This run uses the IHP SG13G2 PDK with a modified .lib file. The gates' delay, capacitance and power values were changed, so the results differ from those of the original IHP SG13G2. The other PDK files (.lef, .gds, wire RC) are unchanged.

$ cat src/rtl/msrh_snoop_req_arb.sv
// Round-robin arbiter sharing one snoop unit between REQ_N coherence requesters.
// Optional response watchdog: define MSRH_SNOOP_ARB_TIMEOUT_EN.
module msrh_snoop_req_arb #(
    parameter int unsigned REQ_N       = 4,
    parameter int unsigned PADDR_W     = 56,
    parameter int unsigned DATA_W      = 512,
    parameter int unsigned TIMEOUT_CYC = 1024
) (
    input  logic                          i_clk,
    input  logic                          i_reset_n,
    input  logic [REQ_N-1:0]              i_req_valid,
    input  logic [REQ_N-1:0][PADDR_W-1:0] i_req_paddr,
    output logic [REQ_N-1:0]              o_req_ready,
    output logic [REQ_N-1:0]              o_resp_valid,
    output logic [DATA_W-1:0]             o_resp_data,
    output logic [DATA_W/8-1:0]           o_resp_be,
    output logic                          o_resp_err,
    output logic                          o_snp_req_valid,
    output logic [PADDR_W-1:0]            o_snp_req_paddr,
    input  logic                          i_snp_resp_valid,
    input  logic [DATA_W-1:0]             i_snp_resp_data,
    input  logic [DATA_W/8-1:0]           i_snp_resp_be,
    output logic                          o_busy
);

    localparam int unsigned BE_W = DATA_W / 8;
    localparam int unsigned ID_W = (REQ_N > 1) ? $clog2(REQ_N) : 1;

`ifdef MSRH_SNOOP_ARB_TIMEOUT_EN
    localparam int unsigned CNT_W = (TIMEOUT_CYC > 2) ? $clog2(TIMEOUT_CYC) : 1;
    typedef enum logic [1:0] {IDLE, ISSUE, WAIT_RESP, DRAIN} state_e;
`else
    typedef enum logic [1:0] {IDLE, ISSUE, WAIT_RESP} state_e;
`endif

    state_e             state_q, state_d;
    logic [ID_W-1:0]    rr_ptr_q;
    logic [ID_W-1:0]    id_q;
    logic [PADDR_W-1:0] paddr_q;
    logic [DATA_W-1:0]  data_q;
    logic [BE_W-1:0]    be_q;
    logic [REQ_N-1:0]   resp_valid_q;
    logic               grant_found;
    logic [ID_W-1:0]    grant_id;
    logic               resp_take;
    logic               timeout_hit;

`ifdef MSRH_SNOOP_ARB_TIMEOUT_EN
    logic [CNT_W-1:0]   cnt_q;
    logic               resp_err_q;
`endif

    // Round-robin search starting at rr_ptr_q, wrapping REQ_N-1 -> 0.
    always_comb begin
        int unsigned idx;
        idx         = 0;
        grant_found = 1'b0;
        grant_id    = '0;
        for (int unsigned k = 0; k < REQ_N; k++) begin
            idx = (32'(rr_ptr_q) + k) % REQ_N;
            if (!grant_found && i_req_valid[ID_W'(idx)]) begin
                grant_found = 1'b1;
                grant_id    = ID_W'(idx);
            end
        end
    end

    assign resp_take   = (state_q == WAIT_RESP) && i_snp_resp_valid;
`ifdef MSRH_SNOOP_ARB_TIMEOUT_EN
    assign timeout_hit = (state_q == WAIT_RESP) && !i_snp_resp_valid &&
                         (cnt_q == CNT_W'(TIMEOUT_CYC - 1));
`else
    assign timeout_hit = 1'b0;
`endif

    always_ff @(posedge i_clk or negedge i_reset_n) begin
        if (!i_reset_n) state_q <= IDLE;
        else            state_q <= state_d;
    end

    always_comb begin
        state_d = state_q;
        unique case (state_q)
            IDLE:      if (grant_found) state_d = ISSUE;
            ISSUE:     state_d = WAIT_RESP;
            WAIT_RESP: begin
                if (resp_take)        state_d = IDLE;
`ifdef MSRH_SNOOP_ARB_TIMEOUT_EN
                else if (timeout_hit) state_d = DRAIN;
            end
            DRAIN:     begin
                // Swallow the late response of the timed-out snoop.
                if (i_snp_resp_valid) state_d = IDLE;
`endif
            end
            default:   state_d = IDLE;
        endcase
    end

    // Grant latch, response capture and pointer update.
    always_ff @(posedge i_clk or negedge i_reset_n) begin
        if (!i_reset_n) begin
            rr_ptr_q     <= '0;
            id_q         <= '0;
            paddr_q      <= '0;
            data_q       <= '0;
            be_q         <= '0;
            resp_valid_q <= '0;
        end else begin
            resp_valid_q <= '0;
            if ((state_q == IDLE) && grant_found) begin
                id_q     <= grant_id;
                paddr_q  <= i_req_paddr[grant_id];
                rr_ptr_q <= ID_W'((32'(grant_id) + 1) % REQ_N);
            end
            if (resp_take) begin
                data_q       <= i_snp_resp_data;
                be_q         <= i_snp_resp_be;
                resp_valid_q <= REQ_N'(1) << id_q;
            end else if (timeout_hit) begin
                data_q       <= '0;
                be_q         <= '0;
                resp_valid_q <= REQ_N'(1) << id_q;
            end
        end
    end

`ifdef MSRH_SNOOP_ARB_TIMEOUT_EN
    // Watchdog: cleared while issuing, counts every WAIT_RESP cycle.
    always_ff @(posedge i_clk or negedge i_reset_n) begin
        if (!i_reset_n) begin
            cnt_q      <= '0;
            resp_err_q <= 1'b0;
        end else begin
            if (state_q == ISSUE)          cnt_q <= '0;
            else if (state_q == WAIT_RESP) cnt_q <= cnt_q + CNT_W'(1);
            resp_err_q <= timeout_hit;
        end
    end
    assign o_resp_err = resp_err_q;
`else
    assign o_resp_err = 1'b0;
`endif

    assign o_req_ready     = ((state_q == IDLE) && grant_found) ? (REQ_N'(1) << grant_id) : '0;
    assign o_resp_valid    = resp_valid_q;
    assign o_resp_data     = data_q;
    assign o_resp_be       = be_q;
    assign o_snp_req_valid = (state_q == ISSUE);
    assign o_snp_req_paddr = paddr_q;
    assign o_busy          = (state_q != IDLE);

`ifndef SYNTHESIS
    if (REQ_N < 2 || TIMEOUT_CYC < 2) begin : g_cfg_check
        $error("msrh_snoop_req_arb: REQ_N and TIMEOUT_CYC must be >= 2");
    end

    snp_resp_in_wait: assert property (@(posedge i_clk) disable iff (!i_reset_n)
        i_snp_resp_valid |-> (state_q == WAIT_RESP) || (o_busy && !o_snp_req_valid && (state_q != WAIT_RESP) && (state_q != IDLE)))
        else $warning("msrh_snoop_req_arb: snoop response outside WAIT_RESP ignored");
`endif

endmodule

$ cat config.mk
export PLATFORM = ihp-sg13g2
export DESIGN_NAME = msrh_snoop_req_arb
export DESIGN_NICKNAME = d
export VERILOG_FILES = /design/src/rtl/msrh_snoop_req_arb.sv
export SDC_FILE = /design/constraint.sdc
export NUM_CORES = 1
export LEC_CHECK = 0
export BUFFER_PORTS_ARGS = -buffer_cell sg13g2_buf_1
export CORE_AREA = 24 24 472 475
export DETAILED_ROUTE_END_ITERATION = 16
export DIE_AREA = 0 0 496 499
export LIB_FILES = /design/modified/sg13g2_stdcell_typ_1p20V_25C.lib
export SLEW_MARGIN = 20
export SYNTH_ARGS = -nofsm -noshare
export SYNTH_HDL_FRONTEND = slang
export SYNTH_SLANG_ARGS = --single-unit
$ cat constraint.sdc
create_clock -name i_clk -period 1.62 [get_ports i_clk]
set_input_delay 0.243 -clock i_clk [delete_from_list [all_inputs] [get_ports i_clk]]
set_output_delay 0.243 -clock i_clk [all_outputs]
set_load 0.01 [all_outputs]
$ cat ihp-sg13g2_excerpts/config.mk
# Some lines of ihp-sg13g2/config.mk
# The design's config.mk overrides what is set with ?=.
export DONT_USE_CELLS += \
sg13g2_lgcp_1 \
sg13g2_sighold \
sg13g2_slgcp_1 \
sg13g2_dfrbp_2
export CORE_MARGIN ?= 17.5
export PLACE_DENSITY ?= 0.65
export MIN_ROUTING_LAYER    ?= Metal2
export MAX_ROUTING_LAYER    ?= Metal5
$ cat ihp-sg13g2_excerpts/tech.lef
# Some lines of ihp-sg13g2/lef/sg13g2_tech.lef
LAYER Metal2
  TYPE ROUTING ;
  DIRECTION VERTICAL ;
  PITCH 0.48 ;
  WIDTH 0.20 ;
END Metal2
LAYER Metal3
  TYPE ROUTING ;
  DIRECTION HORIZONTAL ;
  PITCH 0.42 ;
  WIDTH 0.20 ;
END Metal3
LAYER Metal4
  TYPE ROUTING ;
  DIRECTION VERTICAL ;
  PITCH 0.48 ;
  WIDTH 0.20 ;
END Metal4
LAYER Metal5
  TYPE ROUTING ;
  DIRECTION HORIZONTAL ;
  PITCH 0.42 ;
  WIDTH 0.20 ;
END Metal5
# Some lines of ihp-sg13g2/lef/sg13g2_stdcell.lef
SITE CoreSite
  CLASS CORE ;
  SIZE 0.48 BY 3.78 ;
END CoreSite
$ cat ihp-sg13g2_excerpts/setRC.tcl
# Some lines of ihp-sg13g2/setRC.tcl
# Resistance in kohm and capacitance in pF, per um of wire. Final timing uses extracted values instead.
set_layer_rc -layer Metal2 -resistance 2.53519E-03 -capacitance 1.69121E-04
set_layer_rc -layer Metal3 -resistance 1.54329E-03 -capacitance 1.82832E-04
set_layer_rc -layer Metal4 -resistance 6.31424E-04 -capacitance 1.66454E-04
set_layer_rc -layer Metal5 -resistance 6.84051E-04 -capacitance 8.57431E-05
set_wire_rc -signal -resistance 2.07259E-03 -capacitance 1.73072E-04
set_wire_rc -clock -resistance 2.48603E-03 -capacitance 1.44812E-04
$ cat ihp-sg13g2_excerpts/modified/cells.lib
/* modified .lib (not the original values) */
/* An excerpt, not the whole library; the values are the modified ones that the flow read. It holds,
   for a selection of cell families, the type with the most total area after synthesis of run 1.
   Some cells of the worst setup path after synthesis of run 1 are included. Delay tables are given
   for some arcs of that path, cut to the rows and columns near its slews and loads. Of an arc's
   conditions, only those that set its delay on the path are kept. Further tables are examples, with
   their first few index points only. Everything else is left out. */
/* /design/modified/sg13g2_stdcell_typ_1p20V_25C.lib (modified) */
library (sg13g2_stdcell_typ_1p20V_25C) {
  delay_model : table_lookup;
  capacitive_load_unit (1,pf);
  leakage_power_unit : "1pW";
  time_unit : "1ns";
  voltage_unit : "1V";
  input_threshold_pct_fall : 50;
  input_threshold_pct_rise : 50;
  nom_voltage : 1.2;
  output_threshold_pct_fall : 50;
  output_threshold_pct_rise : 50;
  slew_lower_threshold_pct_fall : 20;
  slew_lower_threshold_pct_rise : 20;
  slew_upper_threshold_pct_fall : 80;
  slew_upper_threshold_pct_rise : 80;
  power_lut_template (POWER_7x7ds1) {
    variable_1 : input_transition_time;
    variable_2 : total_output_net_capacitance;
  }
  lu_table_template (TIMING_DELAY_7x7ds1) {
    variable_1 : input_net_transition;
    variable_2 : total_output_net_capacitance;
  }
  power_lut_template (passive_POWER_7x1ds1) {
    variable_1 : input_transition_time;
  }
  cell (sg13g2_a221oi_1) {
    area : 14.5152;
    cell_leakage_power : 77.3494;
    pin (Y) {
      direction : "output";
      function : "!((A1*A2)+(B1*B2)+C1)";
      timing () {
        related_pin : "B1";
        timing_sense : negative_unate;
        timing_type : combinational;
        when : "(A1 * !A2 * B2 * !C1)";
        cell_rise (TIMING_DELAY_7x7ds1) {
          index_1 ("0.0186, 0.0966, 0.174");
          index_2 ("0.001, 0.0234");
          values ( \
            "0.0486722, 0.151078", \
            "0.0622736, 0.166235", \
            "0.0722089, 0.179478" \
          );
        }
      }
    }
    pin (A1) {
      direction : "input";
      capacitance : 0.00326321;
    }
    pin (A2) {
      direction : "input";
      capacitance : 0.00330272;
    }
    pin (B1) {
      direction : "input";
      capacitance : 0.00321698;
    }
    pin (B2) {
      direction : "input";
      capacitance : 0.00332265;
    }
    pin (C1) {
      direction : "input";
      capacitance : 0.00314149;
    }
  }
  cell (sg13g2_and3_1) {
    area : 12.7008;
    cell_leakage_power : 139.329;
    pin (X) {
      direction : "output";
      function : "(A*B*C)";
      timing () {
        related_pin : "A";
        timing_sense : positive_unate;
        timing_type : combinational;
        cell_rise (TIMING_DELAY_7x7ds1) {
          index_1 ("0.0186, 0.0966, 0.174");
          index_2 ("0.001, 0.0234, 0.039");
          values ( \
            "0.0629303, 0.115856, 0.14663", \
            "0.08519, 0.138473, 0.169448", \
            "0.101394, 0.155751, 0.186742" \
          );
        }
      }
    }
    pin (A) {
      direction : "input";
      capacitance : 0.00261179;
    }
    pin (B) {
      direction : "input";
      capacitance : 0.00258984;
    }
    pin (C) {
      direction : "input";
      capacitance : 0.00259815;
    }
  }
  cell (sg13g2_buf_16) {
    area : 45.36;
    pin (X) {
      direction : "output";
      function : "A";
      timing () {
        related_pin : "A";
        timing_sense : positive_unate;
        timing_type : combinational;
        cell_rise (TIMING_DELAY_7x7ds1) {
          index_1 ("0.0186, 0.0966");
          index_2 ("0.001, 0.3744, 0.624");
          values ( \
            "0.0369399, 0.0857617, 0.114842", \
            "0.0617826, 0.111392, 0.140411" \
          );
        }
      }
    }
    pin (A) {
      direction : "input";
      capacitance : 0.0219944;
    }
  }
  cell (sg13g2_buf_8) {
    area : 23.5872;
    cell_leakage_power : 450.249;
    pin (X) {
      direction : "output";
      function : "A";
      timing () {
        related_pin : "A";
        timing_sense : positive_unate;
        timing_type : combinational;
        cell_rise (TIMING_DELAY_7x7ds1) {
          index_1 ("0.0186, 0.0966");
          index_2 ("0.001, 0.1872, 0.312");
          values ( \
            "0.0368745, 0.0849493, 0.113901", \
            "0.0618278, 0.110679, 0.139533" \
          );
        }
      }
      internal_power () {
        related_pin : "A";
        rise_power (POWER_7x7ds1) {
          index_1 ("0.0186, 0.0966");
          index_2 ("0.001, 0.1872, 0.312");
          values ( \
            "0.0236198, 0.0263212, 0.0264579", \
            "0.0231546, 0.0250238, 0.0256701" \
          );
        }
      }
    }
    pin (A) {
      direction : "input";
      capacitance : 0.0110499;
    }
  }
  cell (sg13g2_dfrbpq_1) {
    area : 48.9888;
    cell_leakage_power : 311.415;
    pin (Q) {
      direction : "output";
      function : "IQ";
      timing () {
        related_pin : "CLK";
        timing_sense : non_unate;
        timing_type : rising_edge;
        cell_rise (TIMING_DELAY_7x7ds1) {
          index_1 ("0.0186, 0.0966, 0.174");
          index_2 ("0.001, 0.0234");
          values ( \
            "0.137555, 0.194969", \
            "0.170617, 0.228538", \
            "0.193206, 0.25102" \
          );
        }
      }
    }
    pin (CLK) {
      direction : "input";
      capacitance : 0.00296356;
      internal_power () {
        rise_power (passive_POWER_7x1ds1) {
          index_1 ("0.0186, 0.0966");
          values ( \
            "0.00762229, 0.00735574" \
          );
        }
      }
    }
    pin (D) {
      direction : "input";
      capacitance : 0.00151899;
    }
    pin (RESET_B) {
      direction : "input";
      capacitance : 0.00544273;
    }
    ff (IQ,IQN) {
      clear : "RESET_B'";
      clocked_on : "CLK";
      next_state : "D";
    }
  }
  cell (sg13g2_inv_1) {
    area : 5.4432;
    cell_leakage_power : 30.8716;
    pin (Y) {
      direction : "output";
      function : "!(A)";
    }
    pin (A) {
      direction : "input";
      capacitance : 0.00321154;
    }
  }
  cell (sg13g2_inv_2) {
    area : 7.2576;
    pin (Y) {
      direction : "output";
      function : "!(A)";
      timing () {
        related_pin : "A";
        timing_sense : negative_unate;
        timing_type : combinational;
        cell_fall (TIMING_DELAY_7x7ds1) {
          index_1 ("0.0186, 0.0966");
          index_2 ("0.001, 0.0468");
          values ( \
            "0.00951654, 0.0394168", \
            "0.01882, 0.064487" \
          );
        }
      }
    }
    pin (A) {
      direction : "input";
      capacitance : 0.00635587;
    }
  }
  cell (sg13g2_mux2_1) {
    area : 18.144;
    cell_leakage_power : 214.315;
    pin (X) {
      direction : "output";
      function : "(!S*A0)+(S*A1)";
      timing () {
        related_pin : "A1";
        timing_sense : positive_unate;
        timing_type : combinational;
        cell_fall (TIMING_DELAY_7x7ds1) {
          index_1 ("0.0186, 0.0966, 0.174");
          index_2 ("0.001, 0.0234");
          values ( \
            "0.0611059, 0.108214", \
            "0.0810653, 0.128795", \
            "0.0962004, 0.145269" \
          );
        }
      }
      internal_power () {
        related_pin : "S";
        rise_power (POWER_7x7ds1) {
          index_1 ("0.0186, 0.0966, 0.174");
          index_2 ("0.001, 0.0234");
          values ( \
            "0.00717065, 0.00747132", \
            "0.00709849, 0.00738392", \
            "0.00707384, 0.00730334" \
          );
        }
      }
    }
    pin (A0) {
      direction : "input";
      capacitance : 0.00314202;
    }
    pin (A1) {
      direction : "input";
      capacitance : 0.00325961;
    }
    pin (S) {
      direction : "input";
      capacitance : 0.00570685;
    }
  }
  cell (sg13g2_nand2_2) {
    area : 10.8864;
    pin (Y) {
      direction : "output";
      function : "!(A*B)";
      timing () {
        related_pin : "A";
        timing_sense : negative_unate;
        timing_type : combinational;
        cell_fall (TIMING_DELAY_7x7ds1) {
          index_1 ("0.0186, 0.0966");
          index_2 ("0.001, 0.0468");
          values ( \
            "0.0147123, 0.0680981", \
            "0.025792, 0.0900391" \
          );
        }
      }
    }
    pin (A) {
      direction : "input";
      capacitance : 0.00514429;
    }
    pin (B) {
      direction : "input";
      capacitance : 0.00525608;
    }
  }
  cell (sg13g2_nand3_1) {
    area : 9.072;
    cell_leakage_power : 69.7478;
    pin (Y) {
      direction : "output";
      function : "!(A*B*C)";
    }
    pin (A) {
      direction : "input";
      capacitance : 0.00264939;
    }
    pin (B) {
      direction : "input";
      capacitance : 0.00276873;
    }
    pin (C) {
      direction : "input";
      capacitance : 0.00274084;
    }
  }
  cell (sg13g2_nor2_1) {
    area : 7.2576;
    cell_leakage_power : 38.974;
    pin (Y) {
      direction : "output";
      function : "!(A+B)";
    }
    pin (A) {
      direction : "input";
      capacitance : 0.00285824;
    }
    pin (B) {
      direction : "input";
      capacitance : 0.00274392;
    }
  }
  cell (sg13g2_nor2b_1) {
    area : 9.072;
    pin (Y) {
      direction : "output";
      function : "!(A+!B_N)";
      timing () {
        related_pin : "A";
        timing_sense : negative_unate;
        timing_type : combinational;
        cell_rise (TIMING_DELAY_7x7ds1) {
          index_1 ("0.0186, 0.0966");
          index_2 ("0.001, 0.0234");
          values ( \
            "0.0180142, 0.0857249", \
            "0.0297096, 0.103714" \
          );
        }
      }
    }
    pin (A) {
      direction : "input";
      capacitance : 0.00274807;
    }
    pin (B_N) {
      direction : "input";
      capacitance : 0.00212997;
    }
  }
  cell (sg13g2_o21ai_1) {
    area : 9.072;
    cell_leakage_power : 108.91;
    pin (Y) {
      direction : "output";
      function : "!((A1+A2)*B1)";
      timing () {
        related_pin : "A1";
        timing_sense : negative_unate;
        timing_type : combinational;
        cell_rise (TIMING_DELAY_7x7ds1) {
          index_1 ("0.0186, 0.0966");
          index_2 ("0.001, 0.0234, 0.039");
          values ( \
            "0.0521364, 0.174429, 0.258168", \
            "0.0743717, 0.199705, 0.283664" \
          );
        }
      }
    }
    pin (A1) {
      direction : "input";
      capacitance : 0.0032704;
    }
    pin (A2) {
      direction : "input";
      capacitance : 0.00324038;
    }
    pin (B1) {
      direction : "input";
      capacitance : 0.00311334;
    }
  }
  cell (sg13g2_or2_1) {
    area : 9.072;
    cell_leakage_power : 70.0859;
    pin (X) {
      direction : "output";
      function : "(A+B)";
      timing () {
        related_pin : "A";
        timing_sense : positive_unate;
        timing_type : combinational;
        cell_rise (TIMING_DELAY_7x7ds1) {
          index_1 ("0.0186, 0.0966, 0.174");
          index_2 ("0.001, 0.0234, 0.039");
          values ( \
            "0.0377657, 0.0819685, 0.111069", \
            "0.0626654, 0.107219, 0.136354", \
            "0.078723, 0.123859, 0.152967" \
          );
        }
      }
    }
    pin (A) {
      direction : "input";
      capacitance : 0.00237;
    }
    pin (B) {
      direction : "input";
      capacitance : 0.00220524;
    }
  }
  cell (sg13g2_tielo) {
    area : 7.2576;
    cell_leakage_power : 34.1303;
    pin (L_LO) {
      direction : "output";
      function : "0";
    }
  }
}
Results with the modified .lib:
The excerpt's cells in the synthesized netlist of run 1
Cells by type
  dfrbpq_1: number 642, area 31450.8 µm²
  mux2_1: number 577, area 10469.1 µm²
  buf_8: number 83, area 1957.7 µm²
  a221oi_1: number 59, area 856.4 µm²
  o21ai_1: number 62, area 562.5 µm²
  buf_16: number 10, area 453.6 µm²
  nand3_1: number 45, area 408.2 µm²
  inv_1: number 72, area 391.9 µm²
  and3_1: number 12, area 152.4 µm²
  nor2_1: number 8, area 58.1 µm²
  nor2b_1: number 6, area 54.4 µm²
  nand2_2: number 4, area 43.5 µm²
  inv_2: number 3, area 21.8 µm²
  or2_1: number 1, area 9.1 µm²
  tielo: number 1, area 7.3 µm²
  types not in the excerpt (14): number 178, area 2080.7 µm²
  all cells: number 1763, area 48977.5 µm²

Worst setup path after synthesis of run 1, arc by arc
OpenSTA, ideal clock, no wires.
Start of the path
  path kind: input -> output
  arrival at the input port: 0.2430 ns
Arcs
  buf_8: pins A->X, transitions rise->rise, slew at the input 0.0000 ns, fanout 6, load 0.0213 pF, arc delay 0.0361 ns, arrival at the output 0.2791 ns
  inv_2: pins A->Y, transitions rise->fall, slew at the input 0.0154 ns, fanout 5, load 0.0210 pF, arc delay 0.0219 ns, arrival at the output 0.3010 ns
  mux2_1: pins A1->X, transitions fall->fall, slew at the input 0.0201 ns, fanout 1, load 0.0032 pF, arc delay 0.0662 ns, arrival at the output 0.3672 ns
  a221oi_1: pins B1->Y, transitions fall->rise, slew at the input 0.0226 ns, fanout 1, load 0.0050 pF, arc delay 0.0676 ns, arrival at the output 0.4348 ns
  buf_4: pins A->X, transitions rise->rise, slew at the input 0.0669 ns, fanout 5, load 0.0548 pF, arc delay 0.0931 ns, arrival at the output 0.5278 ns
  buf_16: pins A->X, transitions rise->rise, slew at the input 0.0470 ns, fanout 10, load 0.0532 pF, arc delay 0.0529 ns, arrival at the output 0.5807 ns
  nand2_2: pins A->Y, transitions rise->fall, slew at the input 0.0187 ns, fanout 3, load 0.0084 pF, arc delay 0.0233 ns, arrival at the output 0.6040 ns
  nor2b_1: pins A->Y, transitions fall->rise, slew at the input 0.0200 ns, fanout 1, load 0.0100 pF, arc delay 0.0455 ns, arrival at the output 0.6495 ns
At the end point
  arrival time: 0.6495 ns
  required time: 1.3770 ns
  slack: 0.7275 ns

Results with the modified .lib:
==> reports/results.txt, run 1 <==
Routed wire length = 226000 µm
GP Congestion = 0.713
H-tree levels = 4
Worst Path Required = 1.80 ns
Fin crit share = 83.9%
Maxcap violations = 0
Pins over their fanout limit = 1
Post-CTS Setup Inserts = 0
Vias per cell = 6.37
Layout cell share with drive strength beyond 1 = 5.24%
Top cell type by total area after synthesis = dfrbpq_1
DR DRC count = 0
Synth Register Bits = 642
Longest Clk Path Bufs = 3
Area Growth Syn to Fin = 42.3%
Data arrival, critical path = 1.54 ns
Syn Area/Cell = 27.8 µm²
Min-Delay Path Class = input port to register
Leakage = 5210 nW
Power per cell area = 825 nW/µm²
Num CTS Buffers = 98
Top-count cell post-synth = dfrbpq_1
Worst Setup End Kind = register
Clock network power share = 21.5%
Ant. Diodes = 0
Period minus WS final = 1.36 ns
Syn_nets = 2570
Part of the power in registers = 45.6%
Routed len/inst = 58.8 µm
Die width = 496 µm
Relative slew slack = 86.3%
Post-synthesis mux area share = 21.4%
Endpoints failing setup = 0
Seq/Total Area, Yosys = 64.2%
Simple-gate share of the synthesized area = 1.77%
Synth warn = 1
Reg2reg path depth = 8
Worst Max-Slew Pin Slew = 0.342 ns
I/O Pins = 1450
Gr usage total = 10.9%
Grt total ovfl = 0
Metal3 routed WL = 97300 µm
Switching Power = 21.9 mW
Standard-cell row count = 118
Hold path cells = 2
CTS tree = built
Via count = 24500
Slew Viols, Final = 0
Sw Ratio = 38.2%
Worst-path clk slew = 0.02 ns
Die Span Y = 499 µm
Max Clk Rate = 0.736 GHz
Final net count = 4632
Top-area cell type share of the netlist area = 64.2%
Placed cell count = 3398
Failing checks = max-fanout violations
Remaining antenna violation count = 0
Worst Path Max Fanout = 8
Vias in the first global route = 23900
Status = complete, but fails checks
Dpl hpwl = 193000 µm
Antenna violations before repair = 9
Routed Metal2 length = 116000 µm
First-pass GRT wire length = 275000 µm
Setup TNS = 0 ns
CP Class = register to register
Xor/xnor cell area share of the yosys netlist = 0%
Post-synth top cells = dfrbpq_1 (642), mux2_1 (577), buf_8 (83)
Largest family of logic cells by synthesized area = multiplexers
Skew-Pair Late Insertion Delay = 0.28 ns
Tap cells = 0
Final design utilization = 34.9%
Main flop type after synthesis = dfrbpq_1
Hold WS = 0.130 ns
Area contributors post-synth = dfrbpq_1 (64%), mux2_1 (21%), buf_8 (4.0%), a221oi_1 (1.7%), a22oi_1 (1.3%)
Crit path launch type = register
Synthesized instance count = 1763
Setup ws final = 0.262 ns
CTS Sinks = 642
Int Pwr = 35.5 mW
Drt first-iter violations = 2029
Clock skew = 0.0705 ns
Area fraction in compound gates after synthesis = 5.74%
IO Port Bufs = 1448
Core Area = 200000 µm²
DP Worst Slack = 0.244 ns
Post-route cell area = 69700 µm²
Starting Density = 24.5%
Metal4 Wirelength = 12200 µm
VDD IR max = 11.8 mV
Root Driver = buf_16
Final Hold Vio Count = 0
RSZ-0062 raised after global routing = no
Share of total power in combinational logic = 32.9%
Final Power = 57.5 mW
DP Area = 59200 µm²
Non-filler cells, final = 3839
Synthesized area = 49000 µm²
Number of distinct library cells after synthesis = 29
Largest net degree at the start of global routing = 17
Die ar. = 248000 µm²
Detailed Routing Iterations Pass 1 = 5
[power by group through the flow]
stage	clock, mW	combinational, mW	sequential (mW)
5_1_grt	13.0	20.5	26.8
3_3_place_gp	0	18.4	26.0
4_1_cts	12.4	18.8	26.1
2_1_floorplan	0	7.59	26.2
6_report	12.3	18.9	26.2
3_5_place_dp	0	18.5	26.1
[worst paths after layout]
check,from,to,slack (ns)
max in group asynchronous,i_reset_n,o_resp_data[30],0.64
max reg2reg,rr_ptr_q[1],o_snp_req_paddr[8],0.26
min,i_snp_resp_data[60],o_resp_data[60],0.13
min reg2reg,o_snp_req_paddr[24],o_snp_req_paddr[24],0.22
max,rr_ptr_q[1],o_snp_req_paddr[8],0.26
min in group asynchronous,i_reset_n,state_q[1],0.47
[critical path, cell delays in order, from the launching register on]
cell           delay, ns
dfrbpq_1            0.30
inv_16              0.03
a21oi_1             0.03
o21ai_1             0.19
buf_1               0.16
a221oi_1            0.06
dlygate4sd3_1       0.26
a22oi_1             0.04
dlygate4sd3_1       0.24
[cells by family (layout without fill, tap and decap cells)]
family | count (synthesis) | in the layout
muxes | 577 | 577
and+or+nand+nor | 91 | 91
AOI/OAI and AO/OA | 244 | 244
DFF | 642 | 642
other | 1 | 1
buffers and inverters | 208 | 2284
[sequential cells by signal, summed over array words and instances, names as in the netlist]
signal,flops
o_resp_data,512
o_resp_be,64
o_snp_req_paddr,56
o_resp_valid,4
id_q,2
rr_ptr_q,2
state_q,2
[repair_timing]
item                                    4_1_cts  5_1_grt
gates resized for setup                       0        1
hold buffers                                125      202
endpoints found under the setup margin        0        1
hold endpoints to repair                    125      200
[metal layers]
| metal | share of wire [%] | track usage, % | up-vias |
|---|---|---|---|
| Metal5 | 0.20 | 0.0301 | - |
| Metal2 | 51 | 26.6 | 12300 |
| Metal1 | - | - | 11000 |
| Metal3 | 43 | 17.3 | 1053 |
| Metal4 | 5.4 | 0.711 | 34 |
[area by class of cell]
| cell class | count | area [µm²] |
|---|---|---|
| multi-input combinational | 912 | 14200 |
| timing repair buffer | 2094 | 18500 |
| tie | 1 | 7.26 |
| inverter | 76 | 448 |
| clock buffer | 114 | 5170 |
| sequential | 642 | 31500 |
| fill | 12300 | 130000 |
[cells in the final DEF, fill, tap and decap left out, drive strengths merged]
cell type and n:
nand3 45, nand2 8, or2 1, nand2b 1, inv 76, a21oi 19, nor2 8, tielo 1
nor3 6, a22oi 58, o21ai 62, and3 12, nor2b 7, buf 1881, dfrbpq 642, and2 3
a21o 46, a221oi 59, mux2 577, dlygate4sd3 327
No activity file was read; power rests on OpenSTA's default activity.
==> run 2, diff against run 1 <==
- clock period: 1.62 -> 1.3 ns (I/O delays scaled with it)
Results with the modified .lib:
==> run 2 against run 1 <==
Compared with the run above:
- critical path type is now register to output pin
- core utilization rose by 0.43 points
- total power rose by 25%
- clock skew fell by 0.058 ns
- final cell count is 1.3% higher
- register-to-register slack got worse by 0.03 ns
- worst hold slack worse by 0.045 ns
- largest power group unchanged
- combinational power increased by 26%
- the flow still finishes with violations (max-fanout violations)
==> reports/results.txt, run 2 (synthesis gave the netlist of run 1 again) <==
Status = complete, but fails checks
Failing checks = max-fanout violations
I/O Pins = 1450 (unchanged)
Max FFs per register = 512 (unchanged)
RSZ-0062 raised after global routing = no
RR Endpoint = o_resp_be[17]
Dpl hpwl = 192000 µm (-0.26%)
Multi-input logic area = 14100 µm² (about the same)
Vias in the first global route = 25100 (+4.8%)
Slew Viols, Final = 0 (unchanged)
Grt total ovfl = 0 (unchanged)
Reg-to-reg slack, setup = 0.23 ns (-0.03 ns)
Endpoints failing setup = 0 (unchanged)
CP Class = register to output pin
Hold WS = 0.0844 ns (-0.0452 ns)
Antenna violations before repair = 16 (+7)
Drt first-iter violations = 1915 (-5.6%)
CP Launch Point = rr_ptr_q[0]
Buffer and inverter count on the worst path = 3 (-1)
Power per cell area = 1020 nW/µm² (+24%)
Area Growth Syn to Fin = 44.1%
Min-Delay Path Class = input port to register
Gr usage total = 11.3% (+0.36 points)
Skew-Pair Late Insertion Delay = 0.25 ns (-0.03 ns)
Die Span Y = 499 µm (unchanged)
Worst Max-Slew Pin Slew = 0.299 ns (-0.0436 ns)
Reg2reg start = state_q[1]
Longest Clk Path Bufs = 3 (unchanged)
Post-route cell area = 70600 µm² (+1.2%)
Die ar. = 248000 µm² (unchanged)
Clock skew = 0.0130 ns (-0.0575 ns)
Fin crit share = 86.0%
Reg2reg path depth = 7 (-1)
CTS Sinks = 642 (unchanged)
Starting Density = 24.5% (unchanged)
Routed wire length = 226000 µm (+0.36%)
First-pass GRT wire length = 287000 µm (+4.1%)
Data arrival, critical path = 0.92 ns (-0.62 ns)
Crit path launch type = register
Final Hold Vio Count = 0 (unchanged)
Layout cell share with drive strength beyond 1 = 6.10% (+0.87 points)
Setup ws final = 0.182 ns (-0.0797 ns)
Core Area = 200000 µm² (unchanged)
Cell count along the critical path = 7 (-1)
Delay-heaviest family, CP = buffers and inverters
Fill count = 12100 (-2.0%)
Routed len/inst = 58.3 µm (-0.88%)
IO Port Bufs = 1448 (unchanged)
Via count = 24600 (+0.54%)
DR DRC count = 0 (unchanged)
DP Area = 59500 µm² (+0.54%)
Slowest cell on crit path = dfrbpq_1
Final net count = 4677 (+0.97%)
Maxcap violations = 0 (unchanged)
Reg area = 31500 µm² (about the same)
Standard-cell row count = 118 (unchanged)
Worst Path Max Fanout = 5 (-3)
Root Driver = buf_16
Leakage = 5210 nW (+0.12%)
Num CTS Buffers = 98 (unchanged)
Detailed Routing Iterations Pass 1 = 5 (unchanged)
Worst-path clk slew = 0.02 ns (about the same)
Worst Path Required = 1.11 ns (-0.69 ns)
Worst Setup End Kind = output pin
Tap cells = 0 (unchanged)
Pins over their fanout limit = 1 (unchanged)
CTS tree = built
Biggest cell delay along the critical path = 0.18 ns (-0.12 ns)
GP Congestion = 0.719 (+0.87%)
Relative slew slack = 88.1% (+1.7 points)
End of the critical path = o_req_ready[3]
Vias per cell = 6.33 (-0.70%)
Commonest cells after routing, fill and taps aside = buf_1 (1671), dfrbpq_1 (641), mux2_1 (577)
Max Clk Rate = 0.894 GHz
Period minus WS final = 1.12 ns
H-tree levels = 4 (unchanged)
Setup TNS = 0 ns (unchanged)
Commonest non-fill, non-tap cell in the layout = buf_1
DP Worst Slack = 0.174 ns (-0.0701 ns)
Largest net degree at the start of global routing = 17 (unchanged)
Critical path cell sequence = buf_2 -> inv_2 -> mux2_1 -> a221oi_1 -> nand2_2 -> nor2_1 -> buf_4
Remaining antenna violation count = 0 (unchanged)
Die width = 496 µm (unchanged)
VDD IR max = 12.6 mV (+6.8%)
-- run 2: changes by cell type in the layout (fill, tap and decap cells not counted), sizes merged --
cell and delta:
antennanp +3, dlygate4sd3 +30, buf +15
-- run 2: worst reg2reg max path, stage by stage (launching register included) --
cell and delay, ns:
dfrbpq_1 0.16, nor2b_2 0.06, and2_1 0.15, buf_8 0.10, buf_4 0.10, buf_4 0.08, buf_1 0.17, mux2_1 0.14
-- run 2: worst min-delay path by stage --
stage / start / end / slack [ns] / cells past startpoint
final: i_snp_resp_data[268] / o_resp_data[268] / 0.08 / 2
after global routing: i_snp_resp_data[120] / o_resp_data[120] / 0.001 / 2
after CTS: i_snp_resp_data[299] / o_resp_data[299] / 0.0002 / 2
after detailed placement: id_q[0] / o_resp_valid[0] / 0.21 / 1
after global placement: id_q[0] / o_resp_valid[0] / 0.22 / 1
after floorplan: id_q[0] / o_resp_valid[0] / 0.20 / 1
-- run 2: power by group --
group | total (mW) | switching, mW | internal, mW
sequential | 32.6 | 4.69 | 27.9
combinational | 23.8 | 15.6 | 8.26
clock | 15.4 | 7.25 | 8.17
-- run 2: area by class of cell --
| class | count | share of cell area [%] |
|---|---|---|
| multi-input cells | 912 | 20.0 |
| diodes | 3 | 0.0231 |
| inverters | 76 | 0.635 |
| repair buffers | 2139 | 27.4 |
| tie cells | 1 | 0.0103 |
| flip-flops and latches | 642 | 44.6 |
| clock buffers | 114 | 7.33 |
-- run 2: what timing repair did --
| action | 4_1_cts | 5_1_grt |
|---|---|---|
| gates resized for setup | 1 | 1 |
| endpoints found under the hold margin | 353 | 4 |
| setup buffers | 2 | 4 |
| endpoints found under the setup margin | 3 | 3 |
| pin swaps | 1 | 2 |
| hold buffers | 353 | 4 |
-- run 2: stage by stage --
step,util [%],std cells,power (mW)
after floorplan,-,1763,42.1
after global placement,29.8,3407,55.5
after detailed placement,29.8,3407,55.7
after CTS,35.3,3876,71.8
after global routing,35.3,3887,75.2
final,35.3,3887,71.9
-- run 2: routing by layer --
layer | wire [µm] | vias to the layer above | track usage [%]
Metal1 | - | 11100 | -
Metal2 | 113000 | 12300 | 26.9
Metal3 | 98300 | 1098 | 17.6
Metal4 | 14700 | 62 | 1.60
Metal5 | 527 | - | 0.0356
